### src/rtl/encode_scheduler.sv
// Round-robin scheduler that shares one packet encoder among four request nodes.
// Optional HOLD timeout with drop pulse is enabled by defining ENC_TIMEOUT_EN.
module encode_scheduler #(
  parameter int NODES = 4
) (
  input  logic               clk,
  input  logic               rst,
  input  logic [NODES-1:0]   req,
  input  logic [NODES*29-1:0] node_pkt,
  output logic [NODES-1:0]   grant,
  output logic [28:0]        enc_in,
  input  logic [54:0]        enc_pkt,
  output logic [54:0]        pkt_out,
  output logic               pkt_valid,
  input  logic               out_ready,
  output logic [1:0]         token,
  output logic               drop_err
);

  localparam int PKT_W = 29;

  typedef enum logic [1:0] {IDLE, ENCODE, HOLD} state_t;

  state_t             state_q, state_d;
  logic [1:0]         win, idx, win_q, win_d, token_d;
  logic               hit;
  logic [NODES-1:0]   grant_d;
  logic [PKT_W-1:0]   enc_in_d;
  logic [54:0]        pkt_out_d;
  logic               pkt_valid_d;

`ifdef ENC_TIMEOUT_EN
  localparam logic [3:0] TIMEOUT = 4'd15;
  logic [3:0] cnt_q, cnt_d;
  logic       drop_q, drop_d;
  assign drop_err = drop_q;
`else
  assign drop_err = 1'b0;
`endif

  // Search starts at the token and wraps, so the node just served is checked last.
  always_comb begin : arbiter
    win = token;
    hit = 1'b0;
    idx = '0;
    for (int i = 0; i < NODES; i++) begin
      idx = token + 2'(i);
      if (!hit && req[idx]) begin
        win = idx;
        hit = 1'b1;
      end
    end
  end

  always_comb begin : next_state
    // NOTE: every signal gets its hold value first so no path leaves it unassigned (no latches).
    state_d     = state_q;
    grant_d     = grant;
    enc_in_d    = enc_in;
    win_d       = win_q;
    pkt_out_d   = pkt_out;
    pkt_valid_d = pkt_valid;
    token_d     = token;
`ifdef ENC_TIMEOUT_EN
    cnt_d  = cnt_q;
    drop_d = 1'b0;
`endif
    case (state_q)
      IDLE: begin
        if (hit) begin
          grant_d      = '0;
          grant_d[win] = 1'b1;
          enc_in_d     = node_pkt[32'(win)*PKT_W +: PKT_W];
          win_d        = win;
          state_d      = ENCODE;
        end
      end
      ENCODE: begin
        pkt_out_d   = enc_pkt;
        pkt_valid_d = 1'b1;
        grant_d     = '0;
        state_d     = HOLD;
`ifdef ENC_TIMEOUT_EN
        cnt_d = '0;
`endif
      end
      HOLD: begin
        if (out_ready) begin
          pkt_valid_d = 1'b0;
          token_d     = win_q + 2'd1;
          state_d     = IDLE;
        end
`ifdef ENC_TIMEOUT_EN
        else if (cnt_q == TIMEOUT - 4'd1) begin
          // This stalled cycle is the 15th: give up on the packet and move the token on.
          pkt_valid_d = 1'b0;
          drop_d      = 1'b1;
          token_d     = win_q + 2'd1;
          cnt_d       = '0;
          state_d     = IDLE;
        end else begin
          cnt_d = cnt_q + 4'd1;
        end
`endif
      end
      default: state_d = IDLE;
    endcase
  end

  // NOTE: sequential state uses non-blocking assignments so every register samples pre-edge values.
  always_ff @(posedge clk or posedge rst) begin
    if (rst) begin
      state_q   <= IDLE;
      grant     <= '0;
      enc_in    <= '0;
      win_q     <= '0;
      pkt_out   <= '0;
      pkt_valid <= 1'b0;
      token     <= '0;
`ifdef ENC_TIMEOUT_EN
      cnt_q  <= '0;
      drop_q <= 1'b0;
`endif
    end else begin
      state_q   <= state_d;
      grant     <= grant_d;
      enc_in    <= enc_in_d;
      win_q     <= win_d;
      pkt_out   <= pkt_out_d;
      pkt_valid <= pkt_valid_d;
      token     <= token_d;
`ifdef ENC_TIMEOUT_EN
      cnt_q  <= cnt_d;
      drop_q <= drop_d;
`endif
    end
  end

endmodule

### config.mk
export PLATFORM = ihp-sg13g2
export DESIGN_NAME = encode_scheduler
export DESIGN_NICKNAME = d
export VERILOG_FILES = /design/src/rtl/encode_scheduler.sv
export SDC_FILE = /design/constraint.sdc
export NUM_CORES = 1
export LEC_CHECK = 0
export BUFFER_PORTS_ARGS = -buffer_cell sg13g2_buf_2
export CORE_MARGIN = 30
export CORE_UTILIZATION = 30
export DETAILED_ROUTE_END_ITERATION = 8
export SLEW_MARGIN = 20
export SYNTH_ARGS = -nofsm -noshare
export SYNTH_HDL_FRONTEND = slang
export SYNTH_SLANG_ARGS = --single-unit
export TNS_END_PERCENT = 5
### constraint.sdc
create_clock -name clk -period 2.77 [get_ports clk]
set_input_delay 0 -clock clk [delete_from_list [all_inputs] [get_ports clk]]
set_output_delay 0 -clock clk [all_outputs]
set_load 0.02 [all_outputs]
After elaboration in Yosys (flattened, before gate mapping)
Cells that the tools add are included.
{ "op_classes": {"n_addsub": 4, "multipliers": 1, "n_div": 0, "magnitude_cmp": 6, "n_eq_ne": 4, "n_shift": 1, "muxes": 24, "bitwise_logic": 0, "n_reduce_logical": 15} }
{ "ops": {"columns": ["operator", "count"], "rows": [
  ["$shiftx 116x8->29", 1],
  ["$lt 2x3->1 const B", 5],
  ["$mux 1", 10],
  ["$mux 2", 5],
  ["$reduce_and 2->1", 5],
  ["$bmux 1 s2", 4],
  ["$pmux 4 s2", 1],
  ["$mul 2x5->7 const B", 1],
  ["$pmux 2 s3", 1],
  ["$add 2x1->2 const B", 2],
  ["$add 2x2->2 const B", 2],
  ["$logic_and 1x1->1", 4],
  ["$mux 4", 1],
  ["$ne 2x2->1 const B", 2],
  ["$reduce_bool 2->1", 2],
  ["$logic_not 1->1", 3],
  ["$demux 1 s2", 1],
  ["$eq 2x1->1 const B", 1],
  ["$eq 2x2->1 const B", 1],
  ["$ge 2x1->1 const B", 1],
  ["$logic_not 2->1", 1],
  ["$pmux 1 s2", 1]
]} }
{ "word_totals": {"regBits": 95, "latchBits": 0, "mem_bits_rw": 0, "rom_bits": 0, "n_memories": 0} }

Longest topological paths before layout
Gate-level depths: netlist of run 1.
{ "depth": {"depth_word": 18, "ltp_mapped": 8, "depth_no_buf": 6} }

Least setup slack after synthesis of run 1
No wires, ideal clock.
{ "synth_path": {"path_type": "register to register", "startpoint": "reg token[1]", "endpoint": "reg enc_in[11]", "arrival_ps": 1078, "t_required_ps": 2641, "path_slack_ps": 1563, "path_stages_with_launch": 8, "synth_period_minus_slack_ps": 1207, "path_cell_list": "dfrbpq_1 -> buf_16 -> buf_16 -> a21o_1 -> a221oi_1 -> buf_8 -> a221oi_1 -> a22oi_1"} }
{ "synth_via": {"elab_chain_len": 14, "word_cells_on_any_way": 27, "cone_classes": "add/sub: 3; mul: 1; shift: 1; mux: 15; reduce/logical: 7"} }
{ "synth_lines": {"columns": ["item", "line", "source"], "rows": [
  ["start: declaration", "16", "output logic [1:0] token,"],
  ["start signal: assignment", "131", "token <= token_d;"],
  ["parallel branches: the longest is 14 deep, another holds $mul 2x5->7", null, null],
  ["end signal: assignment", "127", "enc_in <= enc_in_d;"],
  ["end: declaration", "11", "output logic [28:0] enc_in,"]
]} }
Parallel ways; which one is timed is not known. The select of a mux whose other input is x is not followed.
A chain may end at the register's enable or synchronous reset.

Final worst setup path of run 1
{ "layout_path": {"startpoint": "reg token[1]", "endpoint": "reg enc_in[0]"} }
Same word-level chain as after synthesis.

==> results of run 1 <==
==> worst paths after layout <==
| kind | from | endpoint | slack [ps] | depth (start not counted) |
|---|---|---|---|---|
| setup / recovery | token[1]$_DFFE_PP0P_ | enc_in[0]$_DFFE_PP0P_ | 220 | 11 |
| hold / removal | node_pkt[51] | enc_in[22]$_DFFE_PP0P_ | 10 | 4 |
| setup reg to reg | token[1]$_DFFE_PP0P_ | enc_in[0]$_DFFE_PP0P_ | 220 | 11 |
| hold reg to reg | grant[1]$_DFFE_PP0P_ | grant[1]$_DFFE_PP0P_ | 290 | 2 |
| max in group asynchronous | rst | enc_in[1]$_DFFE_PP0P_ | 1970 | 5 |
| min in group asynchronous | rst | pkt_out[5]$_DFFE_PP0P_ | 60 | 2 |
==> sequential cells by signal (all words and copies together) (netlist names) <==
| signal | count |
|---|---|
| grant | 4 |
| enc_in | 29 |
| pkt_valid | 1 |
| token | 2 |
| pkt_out | 55 |
| win_q | 2 |
| state_q | 2 |
==> worst max-delay path: stages, from the launching register on <==
cell and delay, ps:
dfrbpq_1 220, buf_1 170, buf_1 160, or3_2 130, and4_1 240, buf_1 200
buf_1 230, o21ai_1 110, a21o_1 120, dlygate4sd3_1 390, a22oi_1 70, dlygate4sd3_1 380
==> power by group through the flow <==
stage | registers (W) | logic [W] | clock network, W
5_1_grt | 0.00312 | 0.00358 | 0.00137
4_1_cts | 0.00306 | 0.00328 | 0.00131
6_report | 0.00307 | 0.00333 | 0.00129
3_5_place_dp | 0.00306 | 0.00268 | 0
3_3_place_gp | 0.00305 | 0.00266 | 0
2_1_floorplan | 0.00340 | 0.00139 | 0
==> per-layer routing <==
metal / share of wire (%) / global-route usage, % / vias to the layer above
Metal1: - / - / 2814
Metal2: 46 / 17.5 / 2799
Metal3: 52 / 14.7 / 151
Metal4: 2.2 / 0.0472 / 4
Metal5: 0.012 / 0 / -
==> timing repair <==
item	CTS	global route
hold endpoints to repair	88	1
setup endpoints to repair	0	0
hold buffers	136	2
==> final cells by class <==
| cell class | instances | area, sq um | share of cell area [%] |
|---|---|---|---|
| clock buffer | 17 | 749 | 5.13 |
| clock inverter | 1 | 5.44 | 0.0372 |
| inverter | 48 | 269 | 1.84 |
| multi-input combinational | 311 | 3720 | 25.5 |
| sequential | 95 | 4650 | 31.8 |
| tie | 1 | 7.26 | 0.0496 |
| timing repair buffer | 478 | 5210 | 35.6 |
==> logic make-up (layout without fill, tap and decap cells) <==
| group | after synthesis | count (layout) | synth area share [%] |
|---|---|---|---|
| AOI/OAI and AO/OA | 181 | 181 | 21.3 |
| xor gates and xnor gates | 1 | 1 | 0.156 |
| buffers and inverters | 101 | 544 | 10.1 |
| DFF | 95 | 95 | 49.9 |
| muxes | 56 | 56 | 10.9 |
| other | 1 | 1 | 0.0778 |
| and+or+nand+nor | 73 | 73 | 7.54 |
==> stage by stage <==
step	hold slack (ps)	power (W)	std cells	setup slack [ps]	util, %
6_report	10.0	0.00769	951	218	47.9
3_5_place_dp	169	0.00574	795	980	38.0
5_1_grt	1.41	0.00807	951	95.8	47.9
4_1_cts	0.863	0.00765	949	281	47.7
2_1_floorplan	81.1	0.00478	508	924	-
3_3_place_gp	166	0.00571	795	983	38.0
==> cells in the final DEF, fill, tap and decap left out, types with 2 or more instances in the layout <==
| master | netlist | final |
|---|---|---|
| dfrbpq_1 | 95 | 95 |
| nand3b_1 | 2 | 2 |
| inv_1 | 46 | 47 |
| buf_16 | 2 | 16 |
| nand2_1 | 6 | 6 |
| buf_1 | 9 | 71 |
| nand4_1 | 3 | 3 |
| mux2_1 | 56 | 56 |
| nand3_1 | 23 | 23 |
| a22oi_1 | 51 | 51 |
| dlygate4sd3_1 | 0 | 138 |
| and2_1 | 3 | 3 |
| a21oi_1 | 17 | 17 |
| and3_1 | 10 | 10 |
| nor2b_1 | 8 | 8 |
| nand2b_1 | 5 | 5 |
| o21ai_1 | 58 | 58 |
| nor2_1 | 7 | 7 |
| or2_1 | 2 | 2 |
| a21o_1 | 24 | 24 |
| buf_2 | 26 | 269 |
| a221oi_1 | 31 | 31 |
==> metrics.md, run 1 <==
| Metric | Value |
|---|---|
| Outcome | `finished with violations` |
| Failing checks | `max-fanout violations` |
| Vias in the first global route | `6129` |
| Post-CTS Setup Bufs | `0` |
| Synth Flop Type | `dfrbpq_1` |
| Post-DP Area | `11600 sq um` |
| Final setup fails | `0` |
| Number of H-tree levels | `4` |
| Metal2 WL | `15.8 mm` |
| Relative slew slack | `77.6%` |
| Rows | `46` |
| Cells after synthesis | `508` |
| Clock Skew | `12.8 ps` |
| Req. time, crit path | `2950 ps` |
| Post-synth design cell area | `9330 sq um` |
| Top cells by area, synth | `dfrbpq_1, mux2_1, a22oi_1, o21ai_1, a221oi_1` |
| Avg Inst Size Synth | `18.4 sq um` |
| DR WL Metal4 | `771 um` |
| Fin crit period | `2550 ps` |
| Critical path arrival | `2730 ps` |
| VDD IR-drop max | `0.00556 V` |
| CP max FO | `8` |
| Synth-to-Final Area Change | `56.6%` |
| DR WL Metal3 | `18.1 mm` |
| CTS tree | `built` |
| Fin nets | `1130` |
| Leak | `1140 nW` |
| Initial DRC Count | `309` |
| GRT Resource Usage Total | `8.00%` |
| Final hold vios | `0` |
| CTS Buf Count | `17` |
| Number of antenna violations at the first check in global routing | `0` |
| Maxcap violations | `0` |
| # DRC | `0` |
| Gr ovfl total | `0` |
| Post-Layout Inst Area | `14600 sq um` |
| Root buffer cell | `buf_8` |
| Routability cong. | `0.623` |
| First-pass GRT wire length | `48.9 mm` |
| # fillers | `1701` |
| Share of cells above drive strength 1 | `30.4%` |
| Switch share | `29.9%` |
| Post-DP HPWL | `25.9 mm` |
| Antenna diodes | `0` |
| Post-synth top area share | `49.9%` |
| Net switching power figure | `0.00230 W` |
| IO Pins | `270` |
| Pint | `0.00539 W` |
| Top-count cell post-synth | `dfrbpq_1` |
| Seq/Total Area, Yosys | `49.9%` |
| Synth cell count leaders | `dfrbpq_1, o21ai_1, mux2_1` |
| Tap Cells | `0` |
| Mean routed wirelength per cell | `36.4 um` |
| Final WL | `34.6 mm` |
| Die Height | `236 um` |
| CP Launch Type | `flip-flop` |
| Yosys warns | `1` |
| Comb pwr share | `43.3%` |
| IO Port Bufs | `268` |
| Via density | `6.07` |
| Syn_nets | `686` |
| Crit share post-route | `92.1%` |
| Max Buffers Root-to-Sink | `2` |
| Die area | `55900 sq um` |
| Type of the worst setup path | `flip-flop to flip-flop` |
| Clock transition at the registers of the reported paths | `30 ps` |
| Hold crit path type | `input port to flip-flop` |
| Slew at the pin closest to its max-slew limit | `561 ps` |
| Die Width | `236 um` |
| Yosys cell types | `31` |
| Max-slew violation count | `0` |
| RSZ-0062 raised after global routing | `false` |
| Clock Sinks | `95` |
| Clock power share | `16.8%` |
| Core ar. | `30500 sq um` |
| Clock latency on the worst-skew pair | `300 ps` |
| #FFs+latches synth | `95` |
| Area leader, netlist | `dfrbpq_1` |
| Total negative setup slack | `0 ps` |
| CP endpoint kind | `flip-flop` |
| Pre-Repair DR Iteration Count | `4` |
| Power per cell area | `526 nW/um^2` |
| Largest net degree at the start of global routing | `17` |
| Vias | `5768` |
| Cells resized by post-CTS repair | `0` |
| Post-detailed-route count of antenna-violating nets | `0` |
| Sequential share of power | `39.9%` |
| Max-fanout violation count | `1` |
| Initial Util | `30.6%` |
| Achievable frequency | `0.392 GHz` |
(Power assumes the default switching activity.)
==> run 2: changes to the inputs <==
Settings changed: RECOVER_POWER set to 100.
==> run 2 against run 1 <==
Clock power about the same; count of clock-buffer cells in the layout unchanged; power decreased by 2.0%; wire length decreased by 0.20%; the run still ends with max-fanout violations unresolved.
==> metrics.md, run 2 (synthesis gave the netlist of run 1 again) <==
| Metric | Value |
|---|---|
| Leak | `1140 nW (-0.19%)` |
| CP max FO | `8 (unchanged)` |
| Failing checks | `max-fanout violations` |
| Number of H-tree levels | `4 (unchanged)` |
| Die Height | `236 um (unchanged)` |
| Hold worst-path end | `enc_in[22]$_DFFE_PP0P_` |
| IO Port Bufs | `268 (unchanged)` |
| Initial Util | `30.6% (unchanged)` |
| Vias in the first global route | `6129 (unchanged)` |
| Commonest non-fill, non-tap cell in the layout | `buf_2` |
| DR WL Metal4 | `750 um (-2.7%)` |
| Pint | `0.00525 W (-2.4%)` |
| Power per cell area | `521 nW/um^2 (-0.83%)` |
| Req. time, crit path | `2950 ps (about the same)` |
| Post-detailed-route count of antenna-violating nets | `0 (unchanged)` |
| Sequential share of power | `40.6% (+0.7 points)` |
| R2R depth | `11 (unchanged)` |
| Final WL | `34.6 mm (-0.20%)` |
| Root buffer cell | `buf_8` |
| Share of cells above drive strength 1 | `20.6% (-9.8 points)` |
| # DRC | `0 (unchanged)` |
| CTS Buf Count | `17 (unchanged)` |
| Core Util, Final | `47.3% (-0.55 points)` |
| CP Launch Type | `flip-flop` |
| Number of antenna violations at the first check in global routing | `0 (unchanged)` |
| Via density | `5.99 (-1.3%)` |
| Worst Setup Slack, final | `228 ps (+9.51 ps)` |
| Total negative setup slack | `0 ps (unchanged)` |
| Pre-Repair DR Iteration Count | `4 (unchanged)` |
| Mean routed wirelength per cell | `36.4 um (-0.20%)` |
| Fin nets | `1130 (unchanged)` |
| Fin crit period | `2540 ps (-9.51 ps)` |
| Clock transition at the registers of the reported paths | `30 ps (about the same)` |
| RR Startpoint | `token[1]$_DFFE_PP0P_` |
| Maxcap violations | `0 (unchanged)` |
| Relative slew slack | `76.7% (-0.95 points)` |
| Final setup fails | `0 (unchanged)` |
| Clock Skew | `12.4 ps (-0.449 ps)` |
| VDD IR-drop max | `0.00559 V (+0.39%)` |
| Type of the worst setup path | `flip-flop to flip-flop` |
| Antenna diodes | `0 (unchanged)` |
| IO Pins | `270 (unchanged)` |
| Synth-to-Final Area Change | `54.8%` |
| Gr ovfl total | `0 (unchanged)` |
| Largest net degree at the start of global routing | `17 (unchanged)` |
| Critical path arrival | `2720 ps (about the same)` |
| FF-to-FF End | `enc_in[0]$_DFFE_PP0P_` |
| Worst Hold Path Cells | `4 (unchanged)` |
| Cells resized by post-CTS repair | `0 (unchanged)` |
| Switch share | `30.3% (+0.33 points)` |
| CP endpoint kind | `flip-flop` |
| Net switching power figure | `0.00228 W (-0.88%)` |
| Tap Cells | `0 (unchanged)` |
| Outcome | `finished with violations` |
| Rows | `46 (unchanged)` |
| GRT Resource Usage Total | `8.00% (unchanged)` |
| RSZ-0062 raised after global routing | `false` |
| Achievable frequency | `0.393 GHz (+0.37%)` |
| Register with the most flip-flops | `pkt_out` |
| Initial DRC Count | `309 (unchanged)` |
| DR WL Metal3 | `18.0 mm (-0.60%)` |
| Most frequent cells in the layout | `buf_2, buf_1, dlygate4sd3_1` |
| Hold_sp | `node_pkt[51]` |
| Flop2flop setup slack | `230 ps (about the same)` |
| Max-slew violation count | `0 (unchanged)` |
| Biggest registers after layout | `pkt_out (55), enc_in (29), grant (4)` |
| Slew at the pin closest to its max-slew limit | `585 ps (+23.8 ps)` |
| Die area | `55900 sq um (unchanged)` |
| First-pass GRT wire length | `48.9 mm (unchanged)` |
| Vias | `5693 (-1.3%)` |
| Max Buffers Root-to-Sink | `2 (unchanged)` |
| Max FFs per register | `55 (unchanged)` |
| Clock Sinks | `95 (unchanged)` |
| Post-DP HPWL | `25.9 mm (unchanged)` |
| Final hold vios | `0 (unchanged)` |
| Die Width | `236 um (unchanged)` |
| Clock power share | `17.1% (+0.3 points)` |
| CTS tree | `built` |
| Clock latency on the worst-skew pair | `300 ps (about the same)` |
| Comb pwr share | `42.3% (-1.0 points)` |
| Post-Place Setup Slack | `980 ps (unchanged)` |
| Routability cong. | `0.623 (unchanged)` |
| Hold crit path type | `input port to flip-flop` |
| Crit share post-route | `91.8% (-0.34 points)` |
| Metal2 WL | `15.8 mm (about the same)` |
| Core ar. | `30500 sq um (unchanged)` |
| Max-fanout violation count | `1 (unchanged)` |
-- run 2: critical path, stage by stage, from the launching register on --
cell           delay (ps)
dfrbpq_1              220
buf_1                 170
buf_1                 160
or3_2                 130
and4_1                240
buf_1                 200
buf_1                 230
o21ai_1               110
a21o_1                120
dlygate4sd3_1         390
a22oi_1                70
dlygate4sd3_1         380
-- run 2: worst max path at each step --
stage / from / slack [ps] / cells after the start / to
finish: token[1]$_DFFE_PP0P_ / 230 / 11 / enc_in[0]$_DFFE_PP0P_
global placement: token[0]$_DFFE_PP0P_ / 980 / 7 / enc_in[5]$_DFFE_PP0P_
global route: token[1]$_DFFE_PP0P_ / 100 / 10 / enc_in[2]$_DFFE_PP0P_
detailed placement: token[1]$_DFFE_PP0P_ / 980 / 9 / enc_in[20]$_DFFE_PP0P_
floorplan: rst / 920 / 1 / enc_in[0]$_DFFE_PP0P_
CTS: token[1]$_DFFE_PP0P_ / 280 / 11 / enc_in[0]$_DFFE_PP0P_
-- run 2: layout make-up --
class                           count  area, sq um
Fill cell                        1754        16100
Timing Repair Buffer              478         5040
Sequential cell                    95         4650
Multi-Input combinational cell    311         3720
Clock buffer                       17          749
Inverter                           48          267
Tie cell                            1         7.26
Clock inverter                      1         5.44
-- run 2: repair_timing --
item | 4_1_cts | 5_1_grt
endpoints found under the hold margin | 88 | 1
hold buffers | 136 | 2
setup buffers | 0 | 0
-- run 2: power groups by stage --
stage               Clock [W]  Combinational (W)  Sequential, W
global placement            0            0.00266        0.00305
global route          0.00137            0.00345        0.00311
floorplan                   0            0.00139        0.00340
finish                0.00129            0.00319        0.00306
detailed placement          0            0.00268        0.00306
CTS                   0.00131            0.00328        0.00306
-- run 2: layer usage --
| metal | vias up | GRT usage [%] | share of wire, % |
|---|---|---|---|
| Metal5 | - | 0 | 0.16 |
| Metal3 | 149 | 14.7 | 52 |
| Metal1 | 2814 | - | - |
| Metal2 | 2726 | 17.5 | 46 |
| Metal4 | 4 | 0.0472 | 2.2 |
-- run 2: per-stage QoR --
step | area (sq um) | cells | power (W) | hold slack [ps]
after global routing | 14400 | 951 | 0.00793 | 1.41
after global placement | 11600 | 795 | 0.00571 | 166
after CTS | 14600 | 949 | 0.00765 | 0.863
final | 14400 | 951 | 0.00754 | 10.0
after floorplan | 9330 | 508 | 0.00478 | 81.1
after detailed placement | 11600 | 795 | 0.00574 | 169
==> run 3: changes to the inputs <==
Settings changed: BUFFER_PORTS_ARGS -buffer_cell sg13g2_buf_2 to -buffer_cell sg13g2_buf_4, CORE_MARGIN 30 to 20.
==> run 3 against run 2 <==
The flow still finishes with violations (max-fanout violations); sequential share of layout area down 2.2 points; cell count up 0.84%; count of clock-buffer cells in the layout unchanged; first-iteration DRC count down 28%; setup slack better by 86 ps; clock skew down 3.2 ps; sequential power about the same; clock power about the same; power up 1.6%.
==> metrics.md, run 3 (synthesis gave the netlist of run 1 again) <==
| Metric | Value |
|---|---|
| # DRC | `0 (unchanged)` |
| Leak | `1060 nW (-6.8%)` |
| Sequential Area | `4650 sq um (unchanged)` |
| IO Pins | `270 (unchanged)` |
| Min Hold Slack | `13.9 ps (+3.89 ps)` |
| Gr ovfl total | `0 (unchanged)` |
| Final setup fails | `0 (unchanged)` |
| Rows | `45 (-2.2%)` |
| Clock latency on the worst-skew pair | `300 ps (about the same)` |
| Power per cell area | `494 nW/um^2 (-5.3%)` |
| Tap Cells | `0 (unchanged)` |
| Max-fanout violation count | `1 (unchanged)` |
| Final hold vios | `0 (unchanged)` |
| Mean routed wirelength per cell | `34.3 um (-5.8%)` |
| Max stage delay on crit path | `490 ps (+100 ps)` |
| Number of antenna violations at the first check in global routing | `0 (unchanged)` |
| Die Height | `216 um (-8.5%)` |
| Synth-to-Final Area Change | `66.1%` |
| VDD IR-drop max | `0.0107 V (+92%)` |
| RSZ-0062 raised after global routing | `false` |
| Critical path arrival | `2640 ps (-80 ps)` |
| DR WL Metal3 | `16.7 mm (-7.1%)` |
| Share of cells above drive strength 1 | `20.3% (-0.28 points)` |
| Largest net degree at the start of global routing | `17 (unchanged)` |
| Maxcap violations | `0 (unchanged)` |
| CP endpoint kind | `flip-flop` |
| Final WL | `32.9 mm (-5.0%)` |
| Post-detailed-route count of antenna-violating nets | `0 (unchanged)` |
| Via density | `5.86 (-2.1%)` |
| Fin nets | `1138 (+0.71%)` |
| # fillers | `1648 (-6.0%)` |
| Initial DRC Count | `224 (-28%)` |
| Register with the most flip-flops | `pkt_out` |
| Req. time, crit path | `2950 ps (about the same)` |
| Metal2 WL | `15.5 mm (-1.8%)` |
| Slew at the pin closest to its max-slew limit | `567 ps (-18.2 ps)` |
| Initial Util | `31.1% (+0.59 points)` |
| Commonest non-fill, non-tap cell in the layout | `buf_4` |
| Post-DP Area | `13100 sq um (+13%)` |
| Pre-Repair DR Iteration Count | `4 (unchanged)` |
| Worst path slowest cell | `a221oi_1` |
| Outcome | `finished with violations` |
| Failing checks | `max-fanout violations` |
| Fin crit period | `2460 ps (-86.3 ps)` |
| Clock Sinks | `95 (unchanged)` |
| Core ar. | `30000 sq um (-1.9%)` |
| Area occupied by multi-input gates | `3720 sq um (unchanged)` |
| Antenna diodes | `0 (unchanged)` |
| CP max FO | `8 (unchanged)` |
| DR WL Metal4 | `656 um (-13%)` |
| CTS tree | `built` |
| Cell breakdown of the critical path | `nor2b_1 > or2_1 > a221oi_1 > buf_1 > buf_1 > a21o_1 > dlygate4sd3_1 > a22oi_1 > dlygate4sd3_1` |
| Biggest registers after layout | `pkt_out (55), enc_in (29), grant (4)` |
| Relative slew slack | `77.4% (+0.73 points)` |
| Most frequent cells in the layout | `buf_4, buf_1, dlygate4sd3_1` |
| Achievable frequency | `0.407 GHz (+3.5%)` |
| Max-slew violation count | `0 (unchanged)` |
| Max FFs per register | `55 (unchanged)` |
| Clock transition at the registers of the reported paths | `30 ps (about the same)` |
| Crit share post-route | `88.7% (-3.1 points)` |
| Number of H-tree levels | `4 (unchanged)` |
| Vias | `5623 (-1.2%)` |
| Total negative setup slack | `0 ps (unchanged)` |
| Post-Layout Inst Area | `15500 sq um (+7.3%)` |
| CP Launch Type | `flip-flop` |
| Die area | `46800 sq um (-16%)` |
| CTS Buf Count | `17 (unchanged)` |
| Type of the worst setup path | `flip-flop to flip-flop` |
| Clock Skew | `9.20 ps (-3.16 ps)` |
| GRT Resource Usage Total | `9.31% (+1.3 points)` |
| Vias in the first global route | `6109 (-0.33%)` |
| Max Buffers Root-to-Sink | `2 (unchanged)` |
| Die Width | `216 um (-8.5%)` |
| First-pass GRT wire length | `48.6 mm (-0.76%)` |
| Post-DP HPWL | `24.8 mm (-4.3%)` |
| Hold crit path type | `input port to flip-flop` |
| Root buffer cell | `buf_8` |
| Routability cong. | `0.632 (+1.4%)` |
| IO Port Bufs | `268 (unchanged)` |
## run 3: report_power, final
| part | total (W) | switching, W | internal, W |
|---|---|---|---|
| Sequential | 0.00306 | 0.000240 | 0.00282 |
| Combinational | 0.00330 | 0.00163 | 0.00167 |
| Clock | 0.00130 | 0.000430 | 0.000866 |
| Total | 0.00766 | 0.00230 | 0.00536 |
## run 3: per-stage QoR
stage          util (%)  total power [W]  setup slack, ps  instances
2_1_floorplan         -          0.00478              924        508
3_3_place_gp       43.7          0.00605             1040        800
3_5_place_dp       43.7          0.00607              994        800
4_1_cts            53.9          0.00805              268        959
5_1_grt            51.7          0.00803              133        959
6_report           51.7          0.00766              314        959
## run 3: what timing repair did
| action | 4_1_cts | 5_1_grt |
|---|---|---|
| resized for setup | 0 | 0 |
| hold endpoints to repair | 89 | 0 |
| setup buffers | 0 | 0 |
| hold buffers | 141 | 0 |
## run 3: cell type report
class,count,area share (%)
repair buffers,486,39.3
clock inverters,1,0.0351
inverters,48,1.72
flip-flops and latches,95,30.0
multi-input cells,311,24.0
tie cells,1,0.0468
clock buffers,17,4.83
## run 3: final timing paths
path,startpoint,endpoint,slack [ps],cells past startpoint
setup reg to reg,token[0]$_DFFE_PP0P_,enc_in[0]$_DFFE_PP0P_,310,9
setup / recovery,token[0]$_DFFE_PP0P_,enc_in[0]$_DFFE_PP0P_,310,9
max in group asynchronous,rst,pkt_out[23]$_DFFE_PP0P_,1440,6
hold reg to reg,grant[3]$_DFFE_PP0P_,grant[3]$_DFFE_PP0P_,290,2
hold / removal,node_pkt[107],enc_in[20]$_DFFE_PP0P_,10,5
min in group asynchronous,rst,pkt_out[11]$_DFFE_PP0P_,520,3
## run 3: worst max-delay path, delay by kind of cell (launching register included)
family / cells / cell delay (ps)
buffers and inverters: 4 / 1190
AO/OA/AOI/OAI: 3 / 640
flip-flops: 1 / 280
AND/OR/NAND/NOR: 2 / 240
## run 3: routing by layer
metal	vias to the layer above	GRT usage, %	part of all wire, %
Metal3	117	16.6	51
Metal5	-	0	0
Metal2	2673	20.9	47
Metal1	2833	-	-
Metal4	0	0.112	2.0
